--- src/rtl/mem_wait_ctrl.sv ---
// Arbitrates instruction fetches and data accesses from a core onto one shared,
// ack-terminated memory port, stalling each requester with a wait signal until its access completes.
module mem_wait_ctrl #(
    parameter int DW      = 32,
    parameter int AW      = 32,
    parameter int TIMEOUT = 255
) (
    input  logic          clk,
    input  logic          rst,
    input  logic          imem_en,
    input  logic [AW-1:0] imem_addr,
    output logic [DW-1:0] imem_rdata,
    output logic          imem_wait,
    input  logic          dmem_en,
    input  logic          dmem_we,
    input  logic [AW-1:0] dmem_addr,
    input  logic [DW-1:0] dmem_wdata,
    output logic [DW-1:0] dmem_rdata,
    output logic          dmem_wait,
    output logic          mem_req,
    output logic          mem_we,
    output logic [AW-1:0] mem_addr,
    output logic [DW-1:0] mem_wdata,
    input  logic [DW-1:0] mem_rdata,
    input  logic          mem_ack,
    output logic          err,
    output logic [2:0]    dbg_state
);

    // Handshake: a requester raises *_en and holds it while *_wait=1; the access is
    // complete in the first cycle *_wait drops with *_en high. On the memory side
    // mem_req stays high with stable attributes until the single-cycle mem_ack.

    typedef enum logic [2:0] {
        IDLE  = 3'd0,
        DACC  = 3'd1,
        IACC  = 3'd2,
        DDONE = 3'd3,
        IDONE = 3'd4
    } state_t;

    localparam int CW = ($clog2(TIMEOUT + 1) > 8) ? $clog2(TIMEOUT + 1) : 8;

    state_t        state;
    state_t        state_next;
    logic [CW-1:0] cnt;
    logic          busy;
    logic          expire;

    assign busy   = (state == DACC) || (state == IACC);
    // An ack in the final allowed cycle wins over the timeout.
    assign expire = busy && !mem_ack && (cnt == CW'(TIMEOUT - 1));

    always_ff @(posedge clk or posedge rst) begin
        if (rst) begin
            state <= IDLE;
        end else begin
            state <= state_next;
        end
    end

    always_comb begin
        state_next = state;
        case (state)
            IDLE: begin
                if (dmem_en) begin
                    state_next = DACC;
                end else if (imem_en) begin
                    state_next = IACC;
                end
            end
            DACC:    if (mem_ack || expire) state_next = DDONE;
            IACC:    if (mem_ack || expire) state_next = IDONE;
            DDONE:   state_next = IDLE;
            IDONE:   state_next = IDLE;
            default: state_next = IDLE;
        endcase
    end

    always_comb begin
        mem_req   = busy;
        dmem_wait = dmem_en && (state != DDONE);
        imem_wait = imem_en && (state != IDONE);
        dbg_state = state;
    end

    // Cycle counter runs only while an access is outstanding; it is zero on entry.
    always_ff @(posedge clk or posedge rst) begin
        if (rst) begin
            cnt <= '0;
        end else if (busy && state_next == state) begin
            cnt <= cnt + 1'b1;
        end else begin
            cnt <= '0;
        end
    end

    always_ff @(posedge clk or posedge rst) begin
        if (rst) begin
            mem_we    <= 1'b0;
            mem_addr  <= '0;
            mem_wdata <= '0;
        end else if (state == IDLE) begin
            if (dmem_en) begin
                mem_we    <= dmem_we;
                mem_addr  <= dmem_addr;
                mem_wdata <= dmem_wdata;
            end else if (imem_en) begin
                mem_we    <= 1'b0;
                mem_addr  <= imem_addr;
                mem_wdata <= '0;
            end
        end
    end

    // A timed-out access returns zero data and raises the sticky error.
    always_ff @(posedge clk or posedge rst) begin
        if (rst) begin
            dmem_rdata <= '0;
            imem_rdata <= '0;
            err        <= 1'b0;
        end else begin
            if (state == DACC && (mem_ack || expire)) begin
                dmem_rdata <= mem_ack ? mem_rdata : '0;
            end
            if (state == IACC && (mem_ack || expire)) begin
                imem_rdata <= mem_ack ? mem_rdata : '0;
            end
            if (expire) begin
                err <= 1'b1;
            end
        end
    end

endmodule
--- config.mk ---
export PLATFORM = ihp-sg13g2
export DESIGN_NAME = mem_wait_ctrl
export DESIGN_NICKNAME = d
export VERILOG_FILES = /design/src/rtl/mem_wait_ctrl.sv
export SDC_FILE = /design/constraint.sdc
export NUM_CORES = 1
export LEC_CHECK = 0
export BUFFER_PORTS_ARGS = -buffer_cell sg13g2_buf_2
export CORE_UTILIZATION = 35
export CTS_CLUSTER_SIZE = 6
export DETAILED_ROUTE_END_ITERATION = 8
export PLACE_DENSITY = 0.63
export SYNTH_ARGS = -nofsm -noshare
export SYNTH_HDL_FRONTEND = slang
export SYNTH_SLANG_ARGS = --single-unit
export TNS_END_PERCENT = 1
--- constraint.sdc ---
create_clock -name clk -period 6.05 [get_ports clk]
set_input_delay 0.9075 -clock clk [delete_from_list [all_inputs] [get_ports clk]]
set_output_delay 0.9075 -clock clk [all_outputs]
set_load 0.005 [all_outputs]
==> After elaboration in Yosys (flattened, before gate mapping) <==
Index checks and enable logic that the tools add are counted.
{ "word_totals": {"ff_bits": 141, "output_inout_bits": 136, "word_cells": 41} }
{ "op_classes": {"add_sub_neg": 1, "eq_ne": 6, "n_mux": 13, "n_reduce_logical": 13} }
{ "op_table": {"columns": ["cell", "count"], "rows": [
  ["$mux 32", 5],
  ["$mux 3", 4],
  ["$pmux 3 s3", 1],
  ["$add 8x1->8 const B", 1],
  ["$eq 8x8->1 const B", 1],
  ["$mux 8", 1],
  ["$logic_and 1x1->1", 7],
  ["$eq 3x1->1 const B", 1],
  ["$eq 3x2->1 const B", 1],
  ["$eq 3x3->1", 1],
  ["$logic_not 3->1", 1],
  ["$ne 3x2->1 const B", 1],
  ["$ne 3x3->1 const B", 1],
  ["$logic_or 1x1->1", 2],
  ["$mux 1", 2],
  ["$reduce_and 2->1", 1],
  ["$reduce_bool 2->1", 1],
  ["$logic_not 1->1", 1]
]} }

==> Logic depth before layout (Yosys ltp) <==
Gate-level depths: netlist (run 1).
{ "depth": {"depth_word": 10, "mapped_depth": 7, "mapped_depth_nobuf": 4} }

==> Worst setup path before layout (run 1) <==
OpenSTA, ideal clock, no wires.
{ "synth_path": {"kind": "in2out", "from": "input dmem_en", "to": "output dmem_wait", "t_arrival_ns": 1.366, "slack_ns": 3.776, "cell_stages": 4, "path_buffers": 2, "cell_sequence": "buf_1 inv_1 buf_1 a21oi_1"} }
{ "synth_via": {"elab_chain_len": 1} }
{ "synth_rtl": {"columns": ["element", "line", "text"], "rows": [
  ["start, declared", "14", "input logic dmem_en,"],
  ["$logic_and 1x1->1", "82", "dmem_wait = dmem_en && (state != DDONE);"],
  ["end, declared", "19", "output logic dmem_wait,"]
]} }
Every way passes these cells.

==> Worst setup path after layout (run 1) <==
Same ends and word-level chain as after synthesis.

==> run_results.csv, run 1 <==
group,metric,value,unit
place,post-dp-hpwl,23150,um
floorplanning,start_util,0.3566,
setup_path,critPathMaxFanout,7,
routing,drc,0,
logic_synthesis,synth_warnings,1,
setup_path,crit_required,5140,ps
clocking,cts_hold_buf,0,
floorplanning,design.die.area,48110,um^2
floorplanning,fp.dieW,219.3,um
routing,drt-initial-drc-count,266,
floorplanning,die_y,219.3,um
clocking,cts_resized,0,
clocking,clkTransAtPathRegs,20,ps
power,swShare,0.2377,
power,p_sw,953.7,uW
status,outcome,"complete, but fails checks",
finish,drive_gt1_frac,0.3041,
clocking,worstSkewPairLatency,360,ps
setup_path,crit_family,"buffers and inverters",
clocking,cts_buffer_depth,3,
routing,wl_per_cell,26.65,um
sta,period_share,0.3880,
logic_synthesis,syn-num-nets,836,
grt,grt_pass1_vias,6121,
sta,slew_viol_final,0,
routing,drt_pass1_iterations,4,
setup_path,start_kind,"primary input",
setup_path,critPathMostFrequentCell,"buf_2",
floorplanning,taps,0,
floorplanning,core_area,33360,um^2
logic_synthesis,synth_area,11890,um^2
setup_path,cp.arrival,1440,ps
routing,route.metal3.wl,11780,um
grt,grt_max_degree,17,
logic_synthesis,synth_seq_cells,141,
finish,antenna_cells,0,
clocking,cts_root_buf,"buf_8",
routing,postRouteAntennaNets,0,
power,clockPowerShare,0.279,
routing,metal2_length,16030,um
sta,finalHoldViolCount,0,
sta,fin_crit,2347,ps
routing,routed_wl,28310,um
grt,grt_usage,0.07723,
place,place_congestion,0.5608,
logic_synthesis,synth.avg_cell_area,16.94,um^2
grt,grt_pass1_wl,42840,um
power,power_density,251.3,nW/um^2
clocking,clock_sinks,141,
setup_path,crit_path_max_incr_delay,150,ps
setup_path,cp_num_buf_inv,4,
sta,worst_pin_slew,394.0,ps
floorplanning,pin_count,270,
setup_path,criticalPathCategory,"in -> out",
clocking,postCtsSetupBuffers,0,
power,ir_drop,0.01380,V
status,violations,"fanout limit",
clocking,cts_tree,"done",
setup_path,slowest_stage,"buf_1",
sta,timing.setup.tns,0,ps
job,maxCapViolations,0,
place,numPortBuffers,269,
sta,clock.fmax,426.1,MHz
setup_path,cp_cell_sequence,"buf_2 > buf_1 > inv_1 > a21oi_1 > buf_2",
power,leakagePower,1190,nW
min_path,hold_path.class,"reg -> reg",
place,dpl_cell_area,14390,um^2
floorplanning,rows,48,
logic_synthesis,syn_inst,702,
power,comb_power_share,0.233,
routing,viasPerCell,5.371,
clocking,htree_levels,5,
routing,route.metal4.wl,496,um
routing,maxUsedRoutingLayer,"Metal4",
finish,fin_util,0.4786,
sta,fin_skew,4.109,ps
routing,vias,5704,
sta,drv_fanout,1,
logic_synthesis,synth_seq_area_share,0.5808,
sta,finalSetupViolations,0,
finish,area_delta_synth_final,34.23,%
finish,fin_area,15960,um^2
power,p_int,3.057,mW
power,seqPwrFrac,0.487,
sta,max_slew_margin,0.8429,
grt,antenna_found_initial,0,
finish,final_cell_mix,"buf_2 (269), dfrbpq_1 (141), inv_1 (119)",
power,total_power,4.012,mW
finish,finalNetCount,1185,
finish,layout_commonest_cell,"buf_2",
sta,rsz0062_at_grt,"false",
clocking,numCtsBuffers,49,
logic_synthesis,synthDistinctLibCells,29,
grt,grt_overflow,0,
setup_path,worstSetupEndpointType,"output pin",
[tightest hold or removal path: cells and delay by family, from the launching register on]
kind | cells | cell delay [ps]
AOI/OAI and AO/OA | 1 | 40
DFF | 1 | 170
and+or+nand+nor | 1 | 40
[cells by family (layout without fill, tap and decap cells)]
group	Yosys count	count (layout)	share of synthesized area
DFF	141	141	0.5808
AOI/OAI and AO/OA	172	172	0.1371
and+or+nand+nor	197	197	0.1358
buffers and inverters	155	515	0.09139
xor gates and xnor gates	5	5	0.006103
muxes	32	32	0.04882
[area by class of cell]
class	count	area [um^2]
Fill cell	1995	17390
Sequential cell	141	6907
Multi-Input combinational cell	406	3899
Timing Repair Buffer	347	3006
Clock buffer	49	1504
Inverter	106	577.0
Clock inverter	13	70.76
[power groups by stage]
stage                     Clock (mW)  Sequential [mW]  Combinational, mW
after floorplan                    0             1.94              0.504
after global placement             0             1.96              0.943
after detailed placement           0             1.96              0.961
after CTS                       1.14             1.96              0.959
after global routing            1.18             1.99               1.05
final                           1.12             1.95              0.937
[synthesized netlist by cell type (all sizes together)]
cell / count / share of area
a21oi: 39 / 0.030
xnor2: 4 / 0.0049
nand2: 100 / 0.061
nor2b: 3 / 0.0026
nand4: 2 / 0.0018
inv: 106 / 0.049
or2: 35 / 0.027
a221oi: 1 / 0.0012
mux2: 32 / 0.049
nand2b: 2 / 0.0015
nor2: 12 / 0.0076
a22oi: 33 / 0.030
and2: 33 / 0.025
nor3: 5 / 0.0038
buf: 49 / 0.043
xor2: 1 / 0.0012
dfrbpq: 141 / 0.58
o21ai: 99 / 0.076
nand3: 2 / 0.0015
or3: 1 / 0.0011
and4: 2 / 0.0026
[registers in the layout, indices dropped and copies added (netlist names)]
register    cells
cnt             8
dbg_state       3
dmem_rdata     32
err             1
imem_rdata     32
mem_addr       32
mem_wdata      32
mem_we          1
[per-layer routing]
layer / vias to the layer above / global-route usage
Metal3: 56 / 0.1187
Metal4: 0 / 0.001007
Metal5: - / 0
Metal1: 3083 / -
Metal2: 2565 / 0.1977
[per-stage QoR]
| step | setup slack [ps] | cells | hold WS (ps) |
|---|---|---|---|
| 2_1_floorplan | 2529 | 702 | 267.0 |
| 3_3_place_gp | 3582 | 1000 | 270.7 |
| 3_5_place_dp | 3534 | 1000 | 275.7 |
| 4_1_cts | 3683 | 1062 | 282.4 |
| 5_1_grt | 3633 | 1062 | 295.2 |
| 6_report | 3703 | 1062 | 279.9 |
[path summary, 6_finish.rpt]
| check | startpoint | endpoint | slack [ps] | depth (start not counted) |
|---|---|---|---|---|
| setup / recovery | dmem_en | dmem_wait | 3700 | 5 |
| hold / removal | mem_addr[24]$_DFFE_PP0P_ | mem_addr[24]$_DFFE_PP0P_ | 280 | 2 |
| setup reg to reg | cnt[5]$_DFF_PP0_ | dmem_rdata[26]$_DFFE_PP0P_ | 4420 | 6 |
| hold reg to reg | mem_addr[24]$_DFFE_PP0P_ | mem_addr[24]$_DFFE_PP0P_ | 280 | 2 |
| max in group asynchronous | rst | dmem_rdata[22]$_DFFE_PP0P_ | 3960 | 8 |
| min in group asynchronous | rst | mem_wdata[4]$_DFFE_PP0P_ | 820 | 2 |
Power figures use the tool's default switching activity.
==> run 2: changes to the inputs <==
--- a/config.mk
+++ b/config.mk
@@ -9,7 +9,7 @@
 export CORE_UTILIZATION = 35
 export CTS_CLUSTER_SIZE = 6
 export DETAILED_ROUTE_END_ITERATION = 8
-export PLACE_DENSITY = 0.63
+export PLACE_DENSITY = 0.65
 export SYNTH_ARGS = -nofsm -noshare
 export SYNTH_HDL_FRONTEND = slang
 export SYNTH_SLANG_ARGS = --single-unit
==> constraint.sdc (replaced) <==
create_clock -name clk -period 1.9 [get_ports clk]
set_input_delay 0.285 -clock clk [delete_from_list [all_inputs] [get_ports clk]]
set_output_delay 0.285 -clock clk [all_outputs]
set_load 0.005 [all_outputs]
==> run_results.csv, run 2 (synthesized netlist as in run 1, its figures left out) <==
group,metric,value,unit
clocking,cts_resized,0,
sta,max_slew_margin,0.8085,
grt,grt_pass1_wl,44360,um
place,numPortBuffers,269,
power,ir_drop,0.006743,V
clocking,cts_root_buf,"buf_8",
sta,fin_skew,6.092,ps
routing,route.metal3.wl,12010,um
setup_path,reg2reg_depth,5,
grt,grt_overflow,0,
job,maxCapViolations,0,
clocking,cts_hold_buf,0,
clocking,clock_sinks,141,
setup_path,cp_num_buf_inv,1,
setup_path,critPathMaxFanout,8,
clocking,htree_levels,5,
floorplanning,die_y,219.3,um
finish,finalNetCount,1193,
setup_path,crit_required,2140,ps
clocking,clkTransAtPathRegs,30,ps
routing,metal2_length,17450,um
status,violations,"fanout limit",
clocking,cts_buffer_depth,3,
min_path,holdPathStages,3,
clocking,cts_tree,"done",
setup_path,start_kind,"flip-flop",
finish,area_delta_synth_final,35.27,%
sta,rsz0062_at_grt,"false",
routing,wl_per_cell,27.92,um
finish,drive_gt1_frac,0.3131,
grt,antenna_found_initial,0,
sta,slew_viol_final,0,
sta,hold_ws,108.8,ps
finish,antenna_cells,0,
finish,final_cell_mix,"buf_2 (277), dfrbpq_1 (141), inv_1 (118)",
min_path,hold_path.class,"in -> reg",
finish,finalNonFillerCells,1070,
sta,clock.fmax,702.8,MHz
setup_path,cp.arrival,1660,ps
setup_path,cp_num_cells,5,
status,outcome,"complete, but fails checks",
routing,route.metal4.wl,415,um
floorplanning,start_util,0.3566,
place,post-dp-hpwl,24000,um
floorplanning,core_area,33360,um^2
sta,worst_pin_slew,480.1,ps
setup_path,crit_path_max_incr_delay,260,ps
routing,vias,5844,
setup_path,cp_cell_sequence,"and4_2 > nand4_1 > nor2_2 > buf_1 > o21ai_1",
routing,routed_wl,29880,um
grt,grt_max_degree,17,
floorplanning,design.die.area,48110,um^2
routing,drt-initial-drc-count,281,
place,dp.cells,1008,
clocking,postCtsSetupBuffers,0,
sta,drv_fanout,1,
clocking,numCtsBuffers,49,
grt,grt_usage,0.08075,
grt,grt_pass1_vias,6079,
finish,num-fill-cells,2001,
power,leakagePower,1189,nW
routing,maxUsedRoutingLayer,"Metal5",
sta,finalSetupViolations,0,
sta,finalHoldViolCount,0,
sta,timing.setup.tns,0,ps
floorplanning,taps,0,
floorplanning,fp.dieW,219.3,um
finish,layout_commonest_cell,"buf_2",
sta,period_share,0.7488,
setup_path,criticalPathCategory,"reg -> reg",
clocking,worstSkewPairLatency,370,ps
floorplanning,rows,48,
place,place_congestion,0.5720,
setup_path,slowest_stage,"nand4_1",
setup_path,worstSetupEndpointType,"flip-flop",
routing,drt_pass1_iterations,5,
routing,viasPerCell,5.462,
power,power_density,805.3,nW/um^2
setup_path,crit_family,"simple AND/OR/NAND/NOR gates",
routing,drc,0,
routing,postRouteAntennaNets,0,
sta,fin_crit,1423,ps
floorplanning,pin_count,270,
-- run 2: per-stage QoR --
stage	utilization	instance area [um^2]	power, mW	setup WS [ps]
2_1_floorplan	-	11900	7.748	178.0
3_3_place_gp	0.4351	14510	9.351	529.5
3_5_place_dp	0.4351	14510	9.434	478.0
4_1_cts	0.4823	16090	13.07	472.4
5_1_grt	0.4823	16090	13.61	394.1
6_report	0.4823	16090	12.96	477.2
-- run 2: final cells by class --
| cell class | count | area (um^2) | area share |
|---|---|---|---|
| flip-flops and latches | 141 | 6907 | 0.4293 |
| multi-input cells | 406 | 3899 | 0.2424 |
| repair buffers | 355 | 3128 | 0.1944 |
| clock buffers | 49 | 1504 | 0.09349 |
| inverters | 106 | 578.8 | 0.03598 |
| clock inverters | 13 | 70.76 | 0.004398 |
-- run 2: worst register-to-register path: cells and delay by family (launching register included) --
kind,cells,stage delay (ps)
and+or+nand+nor,3,740
buffers and inverters,1,240
DFF,1,200
AOI/OAI and AO/OA,1,110
-- run 2: final timing paths --
kind | from | endpoint | slack [ps]
setup / recovery | cnt[5]$_DFF_PP0_ | dmem_rdata[28]$_DFFE_PP0P_ | 480
hold / removal | dmem_wdata[19] | mem_wdata[19]$_DFFE_PP0P_ | 110
setup reg to reg | cnt[5]$_DFF_PP0_ | dmem_rdata[28]$_DFFE_PP0P_ | 480
hold reg to reg | mem_addr[4]$_DFFE_PP0P_ | mem_addr[4]$_DFFE_PP0P_ | 280
max in group asynchronous | rst | mem_wdata[0]$_DFFE_PP0P_ | 1180
min in group asynchronous | rst | mem_addr[26]$_DFFE_PP0P_ | 360
-- run 2: metal layers --
layer | GRT usage | vias up
Metal2 | 0.2147 | 2676
Metal1 | - | 3098
Metal4 | 0 | 2
Metal5 | 0 | -
Metal3 | 0.1187 | 68
-- run 2: where the power goes --
group          internal (mW)  total [mW]  switching [mW]
Combinational           1.60        3.14            1.54
Sequential              5.71        6.21           0.502
Clock                   2.51        3.61            1.09
==> run 3: changes to the inputs <==
==> constraint.sdc (replaced) <==
create_clock -name clk -period 1.3 [get_ports clk]
set_input_delay 0.195 -clock clk [delete_from_list [all_inputs] [get_ports clk]]
set_output_delay 0.195 -clock clk [all_outputs]
set_load 0.005 [all_outputs]
==> run_results.csv, run 3 (synthesized netlist as in run 1, its figures left out) <==
group,metric,value,unit
sta,finalSetupViolations,0,
routing,vias,5898,
floorplanning,design.die.area,48110,um^2
floorplanning,start_util,0.3566,
place,numPortBuffers,269,
sta,finalHoldViolCount,0,
sta,clock.fmax,821.0,MHz
finish,finalNetCount,1212,
sta,fin_skew,16.14,ps
sta,max_slew_margin,0.9062,
routing,drt_pass1_iterations,6,
clocking,cts_tree,"done",
routing,wl_per_cell,27.17,um
grt,grt_max_degree,17,
status,outcome,"complete, but fails checks",
grt,antenna_found_initial,0,
status,violations,"fanout limit",
routing,drc,0,
sta,hold_ws,24.40,ps
floorplanning,die_y,219.3,um
floorplanning,taps,0,
floorplanning,rows,48,
finish,layout_commonest_cell,"buf_2",
routing,drt-initial-drc-count,304,
finish,fin_area,16410,um^2
setup_path,worstSetupEndpointType,"flip-flop",
routing,viasPerCell,5.416,
clocking,clock_sinks,141,
routing,postRouteAntennaNets,0,
power,ir_drop,0.01242,V
clocking,htree_levels,5,
clocking,cts_hold_buf,0,
setup_path,reg2reg_depth,6,
power,leakagePower,1175,nW
min_path,hold_path.class,"in -> reg",
finish,drive_gt1_frac,0.3315,
setup_path,crit_path_max_incr_delay,230,ps
job,maxCapViolations,0,
finish,final_cell_mix,"buf_2 (289), dfrbpq_1 (140), inv_1 (118)",
min_path,holdPathStages,3,
setup_path,cp_cell_sequence,"and4_2 > nand4_1 > buf_1 > nor2_2 > buf_4 > o21ai_1",
power,power_density,1163,nW/um^2
sta,drv_fanout,1,
place,dpl_cell_area,14760,um^2
clocking,numCtsBuffers,49,
setup_path,critPathMaxFanout,8,
setup_path,slowest_stage,"and4_2",
place,post-dp-hpwl,23940,um
finish,antenna_cells,0,
clocking,cts_root_buf,"buf_8",
clocking,worstSkewPairLatency,380,ps
place,place_congestion,0.5823,
sta,worst_pin_slew,235.3,ps
clocking,clkTransAtPathRegs,30,ps
sta,slew_viol_final,0,
sta,fin_crit,1218,ps
floorplanning,core_area,33360,um^2
clocking,cts_buffer_depth,3,
grt,grt_overflow,0,
setup_path,start_kind,"flip-flop",
finish,area_delta_synth_final,37.99,%
floorplanning,pin_count,270,
grt,grt_usage,0.07940,
routing,routed_wl,29590,um
grt,grt_pass1_wl,43510,um
sta,period_share,0.9369,
grt,grt_pass1_vias,6089,
setup_path,crit_required,1550,ps
setup_path,cp.arrival,1470,ps
setup_path,criticalPathCategory,"reg -> reg",
floorplanning,fp.dieW,219.3,um
==> run 3: timing repair <==
action | CTS | global route
endpoints found under the setup margin | 1 | 34
pin swaps | 0 | 3
gates resized for setup | 0 | 5
cloned | 0 | 0
setup buffers | 2 | 6
==> run 3: worst paths after layout <==
kind | start | endpoint | slack [ps]
min in group asynchronous | rst | cnt[3]$_DFF_PP0_ | 190
worst min-delay path | dmem_wdata[29] | mem_wdata[29]$_DFFE_PP0P_ | 20
worst max register to register | cnt[5]$_DFF_PP0_ | dmem_rdata[16]$_DFFE_PP0P_ | 80
worst min register to register | mem_addr[30]$_DFFE_PP0P_ | mem_addr[30]$_DFFE_PP0P_ | 280
worst max-delay path | cnt[5]$_DFF_PP0_ | dmem_rdata[16]$_DFFE_PP0P_ | 80
max in group asynchronous | rst | dmem_rdata[18]$_DFFE_PP0P_ | 770
==> run 3: cell type report <==
type / instances / area [um^2]
clock buffers: 49 / 1504
repair buffers: 374 / 3446
inverters: 106 / 582.4
multi-input cells: 406 / 3899
flip-flops and latches: 141 / 6909
clock inverters: 13 / 70.76
fillers: 1964 / 16940
==> run 3: worst max-delay path: cells and delay by family (launching register included) <==
kind,cells,cell delay [ps]
and+or+nand+nor,3,530
AOI/OAI and AO/OA,1,80
DFF,1,210
buffers and inverters,2,280
==> run 3: where the power goes <==
| group | total (mW) | internal, mW | switching (mW) |
|---|---|---|---|
| combinational | 4.79 | 2.50 | 2.29 |
| sequential | 9.05 | 8.35 | 0.706 |
| clock | 5.24 | 3.67 | 1.56 |
| total | 19.1 | 14.5 | 4.56 |
==> run 3: metrics by stage <==
step	cells	utilization	total power, mW	worst slack, ps	TNS (ps)
floorplan	702	-	11.31	231.5	0
global placement	1019	0.4425	13.84	83.93	0
detailed placement	1019	0.4425	13.94	11.97	0
CTS	1083	0.4901	19.22	18.58	0
global route	1089	0.4920	20.08	-7.477	-19.82
finish	1089	0.4920	19.08	82.00	0
==> run 3: routing by layer <==
metal   vias up  wire length [um]  track usage
Metal1     3136                 -            -
Metal2     2654             16850       0.2059
Metal3      106             12110       0.1200
Metal4        2               629    0.0009152
Metal5        -                 2            0
